`config.mk`:
```
export PLATFORM = asap7
export DESIGN_NAME = key_press_detect
export DESIGN_NICKNAME = d
export VERILOG_FILES = /design/src/rtl/key_press_detect.sv
export SDC_FILE = /design/constraint.sdc
export NUM_CORES = 1
export LEC_CHECK = 0
export BUFFER_PORTS_ARGS = -buffer_cell BUFx2_ASAP7_75t_R
export CAP_MARGIN = 20
export CORE_MARGIN = 2
export CORE_UTILIZATION = 61
export CORNER = WC
export CTS_CLUSTER_SIZE = 28
export DETAILED_ROUTE_END_ITERATION = 7
export PLACE_DENSITY = 0.82
export RECOVER_POWER = 100
export SYNTH_ARGS = -nofsm -noshare
export SYNTH_HDL_FRONTEND = slang
export SYNTH_SLANG_ARGS = --single-unit
```
`constraint.sdc`:
```
# times in ps, capacitances in fF
create_clock -name CLK -period 510 [get_ports CLK]
set_input_delay 76.5 -clock CLK [delete_from_list [all_inputs] [get_ports CLK]]
set_output_delay 76.5 -clock CLK [all_outputs]
set_load 2 [all_outputs]
```
`src/rtl/key_press_detect.sv`:
```
// rtl/key_press_detect.sv - synchronises and debounces one active-low key into level, press/release/long pulses and a press count
// Long-press counter and long_pulse are built only when KEY_LONG_PRESS_EN is defined.
module key_press_detect #(
  parameter int T_DEBOUNCE = 1_000_000,
  parameter int T_LONG     = 50_000_000,
  parameter int CNT_W      = 26
) (
  input  logic       CLK,
  input  logic       RST,
  input  logic       KEY_in,
  output logic       key_level,
  output logic       press_pulse,
  output logic       release_pulse,
  output logic       long_pulse,
  output logic [7:0] press_cnt
);

  typedef enum logic [1:0] {
    IDLE       = 2'd0,
    PRESS_DB   = 2'd1,
    HELD       = 2'd2,
    RELEASE_DB = 2'd3
  } state_t;

  // The edge that leaves IDLE/HELD is the first stable sample, so the debounce
  // count only needs T_DEBOUNCE-1 further samples before the transition.
  localparam logic [CNT_W-1:0] DB_LAST = CNT_W'(T_DEBOUNCE - 2);
  localparam logic [CNT_W-1:0] CNT_ONE = CNT_W'(1);

  logic [1:0]       sync_q;
  logic             key_s;
  state_t           state_q, state_d;
  logic [CNT_W-1:0] cnt_q, cnt_d;
  logic             key_level_q, key_level_d;
  logic             press_pulse_q, press_pulse_d;
  logic             release_pulse_q, release_pulse_d;
  logic [7:0]       press_cnt_q, press_cnt_d;

  assign key_s = sync_q[1];

  always_comb begin
    state_d         = state_q;
    cnt_d           = cnt_q;
    key_level_d     = key_level_q;
    press_pulse_d   = 1'b0;
    release_pulse_d = 1'b0;
    press_cnt_d     = press_cnt_q;
    unique case (state_q)
      IDLE: begin
        if (!key_s) begin
          state_d = PRESS_DB;
          cnt_d   = '0;
        end
      end
      PRESS_DB: begin
        if (key_s) begin
          state_d = IDLE;
          cnt_d   = '0;
        end else if (cnt_q == DB_LAST) begin
          state_d       = HELD;
          cnt_d         = '0;
          key_level_d   = 1'b1;
          press_pulse_d = 1'b1;
          press_cnt_d   = press_cnt_q + 8'd1;
        end else begin
          cnt_d = cnt_q + CNT_ONE;
        end
      end
      HELD: begin
        if (key_s) begin
          state_d = RELEASE_DB;
          cnt_d   = '0;
        end
      end
      RELEASE_DB: begin
        if (!key_s) begin
          state_d = HELD;
          cnt_d   = '0;
        end else if (cnt_q == DB_LAST) begin
          state_d         = IDLE;
          cnt_d           = '0;
          key_level_d     = 1'b0;
          release_pulse_d = 1'b1;
        end else begin
          cnt_d = cnt_q + CNT_ONE;
        end
      end
      default: begin
        state_d = IDLE;
        cnt_d   = '0;
      end
    endcase
  end

  always_ff @(posedge CLK or posedge RST) begin
    if (RST) begin
      sync_q          <= 2'b11;
      state_q         <= IDLE;
      cnt_q           <= '0;
      key_level_q     <= 1'b0;
      press_pulse_q   <= 1'b0;
      release_pulse_q <= 1'b0;
      press_cnt_q     <= 8'd0;
    end else begin
      sync_q          <= {sync_q[0], KEY_in};
      state_q         <= state_d;
      cnt_q           <= cnt_d;
      key_level_q     <= key_level_d;
      press_pulse_q   <= press_pulse_d;
      release_pulse_q <= release_pulse_d;
      press_cnt_q     <= press_cnt_d;
    end
  end

`ifdef KEY_LONG_PRESS_EN
  localparam logic [CNT_W-1:0] LONG_LAST = CNT_W'(T_LONG - 1);

  logic [CNT_W-1:0] long_cnt_q, long_cnt_d;
  logic             long_done_q, long_done_d;
  logic             long_pulse_q, long_pulse_d;

  // Held time is frozen while a release is being debounced, so a bounce
  // neither restarts nor advances the long-press measurement.
  always_comb begin
    long_cnt_d   = long_cnt_q;
    long_done_d  = long_done_q;
    long_pulse_d = 1'b0;
    unique case (state_q)
      IDLE: begin
        long_cnt_d  = '0;
        long_done_d = 1'b0;
      end
      PRESS_DB: begin
        long_cnt_d = '0;
      end
      HELD: begin
        if (long_cnt_q == LONG_LAST) begin
          if (!long_done_q) begin
            long_pulse_d = 1'b1;
            long_done_d  = 1'b1;
          end
        end else begin
          long_cnt_d = long_cnt_q + CNT_ONE;
        end
      end
      default: begin
        long_cnt_d = long_cnt_q;
      end
    endcase
  end

  always_ff @(posedge CLK or posedge RST) begin
    if (RST) begin
      long_cnt_q   <= '0;
      long_done_q  <= 1'b0;
      long_pulse_q <= 1'b0;
    end else begin
      long_cnt_q   <= long_cnt_d;
      long_done_q  <= long_done_d;
      long_pulse_q <= long_pulse_d;
    end
  end

  assign long_pulse = long_pulse_q;
`else
  assign long_pulse = 1'b0;
`endif

  assign key_level     = key_level_q;
  assign press_pulse   = press_pulse_q;
  assign release_pulse = release_pulse_q;
  assign press_cnt     = press_cnt_q;

endmodule

```
==> results of run 1 <==
## metal layers
layer  up-vias  global-route usage (%)  wire length (um)
M1         915                       -                 -
M2        1325                   12.88               221
M3         175                   11.61               308
M4          22                   1.365                59
M5           0                   1.250                10
M6           0                       0                 0
M7           -                       0                 0
## worst max-delay path, delay by kind of cell, from the launching register on
family                    cells  cell delay [ps]
and+or+nand+nor               4              295
xor gates and xnor gates      1               37
DFF                           1              124
## cell type report
cell class | instances | area, um^2
Multi-Input combinational cell | 149 | 16.46
Inverter | 29 | 1.268
Tie cell | 42 | 1.837
Tap cell | 54 | 1.575
Sequential cell | 41 | 15.54
Clock inverter | 2 | 0.1604
Timing Repair Buffer | 41 | 2.989
Clock buffer | 6 | 0.5395
Fill cell | 293 | 13.95
## power by group through the flow
stage | sequential (mW) | combinational [mW] | clock (mW)
3_3_place_gp | 0.0470 | 0.0187 | 0
3_5_place_dp | 0.0470 | 0.0189 | 0
2_1_floorplan | 0.0481 | 0.0144 | 0
6_report | 0.0455 | 0.0190 | 0.0390
5_1_grt | 0.0456 | 0.0202 | 0.0422
4_1_cts | 0.0455 | 0.0190 | 0.0397
## registers in the layout (all words and copies together) (netlist names)
| name | flops |
|---|---|
| state_q | 2 |
| press_pulse | 1 |
| release_pulse | 1 |
| sync_q | 2 |
| cnt_q | 26 |
| press_cnt | 8 |
| key_level | 1 |
## cell usage after synthesis
| library cell | count |
|---|---|
| DFFASRHQNx1 | 41 |
| OR5x1 | 5 |
| AND3x2 | 1 |
| AO31x2 | 1 |
| OR3x1 | 12 |
| TIELOx1 | 1 |
| INVx1 | 29 |
| OR2x2 | 3 |
| AOI22x1 | 2 |
| NOR3x1 | 3 |
| XNOR2x2 | 6 |
| AND3x1 | 4 |
| AND5x1 | 5 |
| XOR2x2 | 7 |
| OR4x1 | 22 |
| OA211x2 | 1 |
| AND4x1 | 6 |
| NAND2x1 | 4 |
| AO21x1 | 6 |
| OAI21x1 | 15 |
| TIEHIx1 | 1 |
| BUFx6f | 2 |
| XNOR2x1 | 4 |
| AOI21x1 | 2 |
| AND4x2 | 1 |
| OAI22x1 | 2 |
| BUFx2 | 12 |
| OA22x2 | 1 |
| BUFx3 | 1 |
| NOR2x1 | 14 |
| AND2x2 | 9 |
| OA21x2 | 13 |
## kinds of logic (layout without fill, tap and decap cells)
group / after synthesis / after routing
compound gates: 43 / 43
simple gates: 89 / 89
flops: 41 / 41
xor+xnor: 17 / 17
buf+inv: 44 / 78
other cells: 2 / 42
## worst min-delay path by stage
stage	slack (ps)	to	from	depth (start not counted)
final	11	sync_q[0]	KEY_in	2
after global routing	3	sync_q[0]	KEY_in	2
after CTS	8	sync_q[0]	KEY_in	2
after detailed placement	70	sync_q[1]	sync_q[0]	1
after global placement	68	sync_q[1]	sync_q[0]	1
after floorplan	58	sync_q[0]	KEY_in	0
## through the flow
step / hold WS, ps / setup WS [ps] / cell area, um^2 / power (mW)
after floorplan: 57.64 / 30.84 / 36.35 / 0.06254
after global placement: 68.38 / 31.24 / 39.64 / 0.06570
after detailed placement: 70.42 / 27.14 / 39.64 / 0.06588
after CTS: 8.385 / 18.35 / 40.42 / 0.1042
after global routing: 3.160 / 13.07 / 40.37 / 0.1081
final: 11.45 / 24.60 / 40.37 / 0.1036
## what timing repair did
action                     CTS  global route
hold endpoints to repair     1             0
resized for setup            0             1
setup endpoints to repair    0             1
hold buffers                 1             0
==> impl_metrics.yaml, run 1 <==
worst_setup_path:
  slowest_delay_ps: 124
  path_cells: "AND4x1 -> AND5x1 -> AND4x2 -> AND5x1 -> XNOR2x2"
  worstPathArrival_ps: 540
  r2r_slack_ps: 25
  cp-end-kind: "flip-flop"
  worst-setup-path-type: "reg -> reg"
  cp_common_cell: "AND5x1"
  start_kind: "flip-flop"
  crit_start: "cnt_q[12]"
  reg2reg_to: "press_cnt[3]"
  cp_data_required_time_ps: 564
  setup.worst_path.end: "press_cnt[3]"
  crit_path_max_fanout: 14
  cp_slowest_cell: "DFFASRHQNx1"
  r2r_cells: 5
  r2r_start: "cnt_q[12]"
placed_design:
  dp.cells: 355
  dp.final_hpwl_um: 458.2
  globalplace.congestion: 0.5868
  port_buffers: 13
global_route:
  grtUsageTotal_pct: 5.608
  grt_pass1_vias: 2207
  grt_start_max_net_pins: 30
  grt_remaining_overflow: 0
  grt_pass1_wl_mm: 1.015
floorplan:
  start_util_pct: 63.69
  die_w_um: 11.53
  rows: 27
  core_um2: 54.33
  ios: 15
  die_area_um2: 133.0
  die_y_um: 11.53
cts:
  cts-root-buf: "BUFx2"
  cts.sink_count: 41
  worstSkewPairLatency_ps: 82
  numCtsBuffers: 5
  cts_setup_buffers: 0
  cts_tree: "done"
  ctsHtreeMaxLevel: 2
  cts.clk_slew.worst_paths_ps: 60
  clockBufferDepth: 2
sta:
  tightest_slew_ps: 379.4
  drv_slew: 30
  hold_viol: 0
  fin_crit_sh_pct: 95.18
  maxSlewHeadroom_pct: -18.57
  fin_skew_ps: 8.752
  period_needed_ps: 485.4
  rsz0062_at_grt: "no"
  setup-tns-final_ps: 0
  setup_viol: 0
  max_freq_ghz: 2.060
power_and_ir_drop:
  power_frac_comb_pct: 18.4
  internal_power_mw: 0.06654
  pwr-share-clk_pct: 37.7
  swShare_pct: 35.35
  worst_ir_drop_vdd_mv: 0.9556
  p_per_area_mw_per_mm2: 2565
  leakagePower_nw: 424.4
  pwr-share-seq_pct: 43.9
  switching_power_mw: 0.03661
synth:
  synth-seq-cells: 41
  syn_inst: 236
  ys_warn_count: 1
  synth-compound-area-share_pct: 14.20
  synth_comb_area_leader: "simple AND/OR/NAND/NOR gates"
  synth-xor-area-share_pct: 8.049
  syn_area_um2: 34.60
  ys_types: 32
  avgSynthCellArea_um2: 0.1466
  synthAdderAreaFrac_pct: 0
  synth_top_area_share_pct: 44.92
  ys_seq_area_share_pct: 44.92
  synthSimpleGateAreaFrac_pct: 25.28
  yosys.area.top_type: "DFFASRHQNx1"
  synthTopCellsByArea: "DFFASRHQNx1 45%, OR4x1 6.5%, OAI21x1 5.1%, OA21x2 3.8%, INVx1 3.7%"
drt:
  antenna_left: 0
  drc: 0
  firstDrtPassIters: 3
  wl_per_cell_um: 1.646
  num_vias: 2437
  first_iter_violations: 107
  vias_per_cell: 6.695
  wl_um: 599
status:
  violations: "slew limit"
  run_status: "complete, but fails checks"
job:
  maxCapViolations: 0
finish:
  final_util_pct: 74.32
  final_cell_mix: "46 x BUFx2, 41 x DFFASRHQNx1, 41 x TIEHIx1"
  layoutNonFillerInstCount: 364
  syn2layout_area_growth_pct: 16.69
  fin_nets: 312
  layout_commonest_cell: "BUFx2"
  drive_above_1_share_pct: 30.00
  diodes: 0
worst_hold_path:
  min_path_type: "in -> reg"
(Power assumes the default switching activity.)
==> run 2, diff against run 1 <==
Settings changed: PLACE_DENSITY 0.82 to default, PLACE_DENSITY_LB_ADDON from default to 0.2.
==> impl_metrics.yaml, run 2 (same netlist as run 1, synthesis figures left out) <==
status:
  run_status: "complete, but fails checks"
  violations: "slew limit"
finish:
  largest_reg_flops: 26
  multi_input_area_um2: 16.43
  fin_nets: 311
  regMostFlops: "cnt_q"
  layout_commonest_cell: "BUFx2"
  diodes: 0
  final_cell_mix: "44 x BUFx2, 41 x DFFASRHQNx1, 41 x TIEHIx1"
  regArea_um2: 15.54
  syn2layout_area_growth_pct: 16.23
  nFillCells: 297
  drive_above_1_share_pct: 28.90
  final_util_pct: 74.02
drt:
  wl_m4_um: 48
  num_vias: 2401
  m3WireLength_um: 298
  vias_per_cell: 6.633
  antenna_left: 0
  wl_um: 583
  first_iter_violations: 71
  wl_m2_um: 225
  drc: 0
  wl_per_cell_um: 1.610
  firstDrtPassIters: 4
job:
  maxCapViolations: 0
sta:
  setup_viol: 0
  drv_slew: 33
  maxSlewHeadroom_pct: -35.00
  max_freq_ghz: 2.062
  fin_crit_sh_pct: 95.09
  rsz0062_at_grt: "no"
  fin_skew_ps: 8.097
  hold_viol: 0
  period_needed_ps: 484.9
  tightest_slew_ps: 432.0
  setup-tns-final_ps: 0
worst_setup_path:
  setup.worst_path.end: "cnt_q[18]"
  cp_common_cell: "OR4x1"
  worst-setup-path-type: "reg -> reg"
  slowest_delay_ps: 114
  path_cells: "OR4x1 -> OR4x1 -> BUFx3 -> OR4x1 -> OA22x2 -> OAI21x1"
  r2r_cells: 6
  cp_slowest_cell: "DFFASRHQNx1"
  cp-end-kind: "flip-flop"
  crit_start: "cnt_q[6]"
  cp_data_required_time_ps: 562
  worstPathArrival_ps: 537
  r2r_slack_ps: 25
  start_kind: "flip-flop"
  reg2reg_to: "cnt_q[18]"
  r2r_start: "cnt_q[6]"
  crit_path_max_fanout: 12
cts:
  postCtsResizedCells: 0
  numCtsBuffers: 5
  cts.clk_slew.worst_paths_ps: 58
  clockBufferDepth: 2
  cts-root-buf: "BUFx2"
  worstSkewPairLatency_ps: 81
  ctsHtreeMaxLevel: 2
  cts_tree: "done"
  cts.sink_count: 41
global_route:
  grtUsageTotal_pct: 5.552
  grt_remaining_overflow: 0
  grt_start_max_net_pins: 33
  grt_pass1_vias: 2171
  grt_pass1_wl_um: 995
placed_design:
  globalplace.congestion: 0.5679
  dp.final_hpwl_um: 445.5
  port_buffers: 13
floorplan:
  ios: 15
  die_y_um: 11.53
  die_w_um: 11.53
  die_area_um2: 133.0
  rows: 27
  core_um2: 54.33
  start_util_pct: 63.69
power_and_ir_drop:
  p_per_area_mw_per_mm2: 2533
  leakagePower_nw: 421.3
  worst_ir_drop_vdd_mv: 0.8094
worst_hold_path:
  min_path_type: "in -> reg"
==> run 2: how the worst min path moves through the flow <==
stage                   start         to  slack (ps)  cells after the start
global route           KEY_in  sync_q[0]           5                      2
detailed placement  sync_q[0]  sync_q[1]          71                      1
floorplan              KEY_in  sync_q[0]          58                      0
global placement    sync_q[0]  sync_q[1]          68                      1
finish                 KEY_in  sync_q[0]          12                      2
CTS                    KEY_in  sync_q[0]          11                      2
==> run 2: cell type report <==
cell class,instances,area share (%)
sequential,41,38.65
multi-input combinational,149,40.86
tap,54,3.916
clock inverter,1,0.2175
inverter,29,3.154
tie,42,4.569
timing repair buffer,40,7.288
clock buffer,6,1.342
==> run 2: layer usage <==
layer	global-route usage, %	share of wire [%]	vias up
M3	11.36	51	139
M1	-	-	914
M6	0	0	0
M4	1.840	8.2	20
M7	0	0	-
M5	1.037	1.7	2
M2	12.65	39	1326
==> run 2: critical path, delay by kind of cell (launching register included) <==
family | cells | cell delay [ps]
AO/OA/AOI/OAI | 2 | 57
buffers and inverters | 1 | 62
flip-flops | 1 | 114
AND/OR/NAND/NOR | 3 | 221
==> run 2: per-stage QoR <==
step	instance area [um^2]	total power, mW	std cells	hold slack, ps	setup WS, ps
final	40.21	0.1019	362	12.14	25.06
after global routing	40.21	0.1062	362	5.141	12.40
after CTS	40.24	0.1020	362	10.69	29.32
after detailed placement	39.54	0.06567	354	71.31	38.46
after global placement	39.54	0.06564	354	68.50	43.51
after floorplan	36.35	0.06254	276	57.64	30.84
==> run 2: report_power, final <==
| part | leakage [nW] | internal [mW] | switching, mW |
|---|---|---|---|
| clock network | 9.43 | 0.0139 | 0.0235 |
| logic | 336 | 0.00730 | 0.0110 |
| registers | 76.2 | 0.0445 | 0.00125 |
| total | 421 | 0.0657 | 0.0358 |
==> run 2: repair_timing <==
item | 4_1_cts | 5_1_grt
hold buffers | 1 | 0
setup buffers | 0 | 0
endpoints found under the setup margin | 0 | 0
hold endpoints to repair | 1 | 0
==> run 3, diff against run 2 <==
Settings changed: CORE_ASPECT_RATIO from default to 1.2, SETUP_SLACK_MARGIN from default to 50.0.
==> impl_metrics.yaml, run 3 (same netlist as run 1, synthesis figures left out) <==
status:
  run_status: "complete, but fails checks"
  violations: "slew limit"
cts:
  clockBufferDepth: 2
  numCtsBuffers: 5
  ctsHtreeMaxLevel: 2
  cts_tree: "done"
  cts.sink_count: 41
  cts-root-buf: "BUFx2"
  worstSkewPairLatency_ps: 82
  cts.clk_slew.worst_paths_ps: 62
drt:
  wl_per_cell_um: 1.679
  vias_per_cell: 6.582
  drc: 0
  num_vias: 2580
  antenna_left: 0
  first_iter_violations: 45
  firstDrtPassIters: 4
  wl_um: 658
finish:
  regMostFlops: "cnt_q"
  nFillCells: 254
  fin_area_um2: 42.30
  layout_commonest_cell: "BUFx2"
  final_cell_mix: "66 x BUFx2, 41 x DFFASRHQNx1, 41 x TIEHIx1"
  drive_above_1_share_pct: 34.43
  syn2layout_area_growth_pct: 22.25
  final_util_pct: 79.39
  largest_reg_flops: 26
  fin_nets: 336
  diodes: 0
floorplan:
  die_w_um: 10.87
  rows: 29
  die_y_um: 12.25
  die_area_um2: 133.2
  core_um2: 53.28
  ios: 15
  start_util_pct: 64.94
worst_setup_path:
  cp_common_cell: "BUFx2"
  crit_path_max_fanout: 18
  path_cells: "BUFx2 -> OR4x1 -> NOR2x1 -> AO31x2 -> BUFx2 -> OA21x2 -> OAI21x1"
  r2r_cells: 7
  start_kind: "flip-flop"
  r2r_start: "cnt_q[5]"
  worstPathArrival_ps: 548
  slowest_delay_ps: 109
  worst-setup-path-type: "reg -> reg"
  cp-end-kind: "flip-flop"
  cp_top_family: "compound AO/OA/AOI/OAI gates"
  r2r_slack_ps: 38
  reg2reg_to: "cnt_q[25]"
  cp_slowest_cell: "DFFASRHQNx1"
  crit_buf_inv: 2
  cp_data_required_time_ps: 586
placed_design:
  place_area_um2: 39.88
  port_buffers: 13
  globalplace.congestion: 0.5884
  place_ws_ps: 41.01
  dp.final_hpwl_um: 471.6
sta:
  setup_viol: 0
  max_freq_ghz: 2.119
  setup_ws_ps: 38.02
  drv_slew: 29
  fin_skew_ps: 10.20
  rsz0062_at_grt: "no"
  period_needed_ps: 472.0
  hold_viol: 0
  maxSlewHeadroom_pct: -18.14
  setup-tns-final_ps: 0
  tightest_slew_ps: 378.0
  fin_crit_sh_pct: 92.54
global_route:
  grt_remaining_overflow: 0
  grtUsageTotal_pct: 5.844
  grt_start_max_net_pins: 29
  grt_pass1_vias: 2280
  grt_pass1_wl_mm: 1.048
worst_hold_path:
  holdPathEnd: "sync_q[0]"
  min_path_type: "in -> reg"
  min_path_cells: 2
  hp-start: "KEY_in"
power_and_ir_drop:
  p_per_area_mw_per_mm2: 2478
  worst_ir_drop_vdd_mv: 0.9150
  leakagePower_nw: 462.1
job:
  maxCapViolations: 0
run 3: changes by cell type in the layout (fill, tap and decap cells not counted):
cell	change
BUFx2	+22
AND4x1	+2
BUFx3	+2
AND3x1	-1
AND3x2	+1
AND4x2	-1
INVx3	+1
OR3x1	-1
OR3x2	+1
run 3: worst max-delay path by stage:
stage,cells after the start,to,startpoint,slack (ps)
finish,7,cnt_q[25],cnt_q[5],38
floorplan,6,cnt_q[22],cnt_q[3],33
global route,6,cnt_q[17],cnt_q[5],25
detailed placement,5,press_cnt[5],cnt_q[12],41
global placement,6,cnt_q[18],cnt_q[6],43
CTS,6,press_cnt[3],cnt_q[5],46
run 3: repair_timing:
item                       CTS  global route
gates resized for setup      1             6
hold endpoints to repair     1             0
pin swaps                    2             4
cloned                       0             1
hold buffers                 1             0
setup endpoints to repair   14            21
setup buffers                6            16
run 3: where the power goes:
part / internal (mW) / total (mW) / switching, mW
Sequential: 0.0445 / 0.0455 / 0.000905
Combinational: 0.00783 / 0.0202 / 0.0120
Clock: 0.0146 / 0.0391 / 0.0245
run 3: stage by stage:
| stage | instances | hold WS [ps] | total power, mW |
|---|---|---|---|
| after floorplan | 276 | 57.64 | 0.06254 |
| after global placement | 360 | 68.21 | 0.06591 |
| after detailed placement | 360 | 71.69 | 0.06609 |
| after CTS | 375 | 9.003 | 0.1043 |
| after global routing | 392 | 4.922 | 0.1087 |
| final | 392 | 8.952 | 0.1048 |
run 3: layout make-up:
class                   count  area, um^2  area share (%)
well taps                  58       1.691           3.999
flip-flops and latches     41       15.54           36.75
repair buffers             64       4.709           11.13
clock inverters             2      0.1604          0.3792
clock buffers               6      0.5395           1.275
tie cells                  42       1.837           4.343
multi-input cells         150       16.55           39.12
inverters                  29       1.268           2.999
run 3: metal layers:
metal	routed length (um)	track usage [%]	up-vias
M1	-	-	967
M2	215	11.97	1427
M3	361	12.77	174
M4	70	2.274	12
M5	10	1.170	0
M6	0	0	0
M7	0	0	-
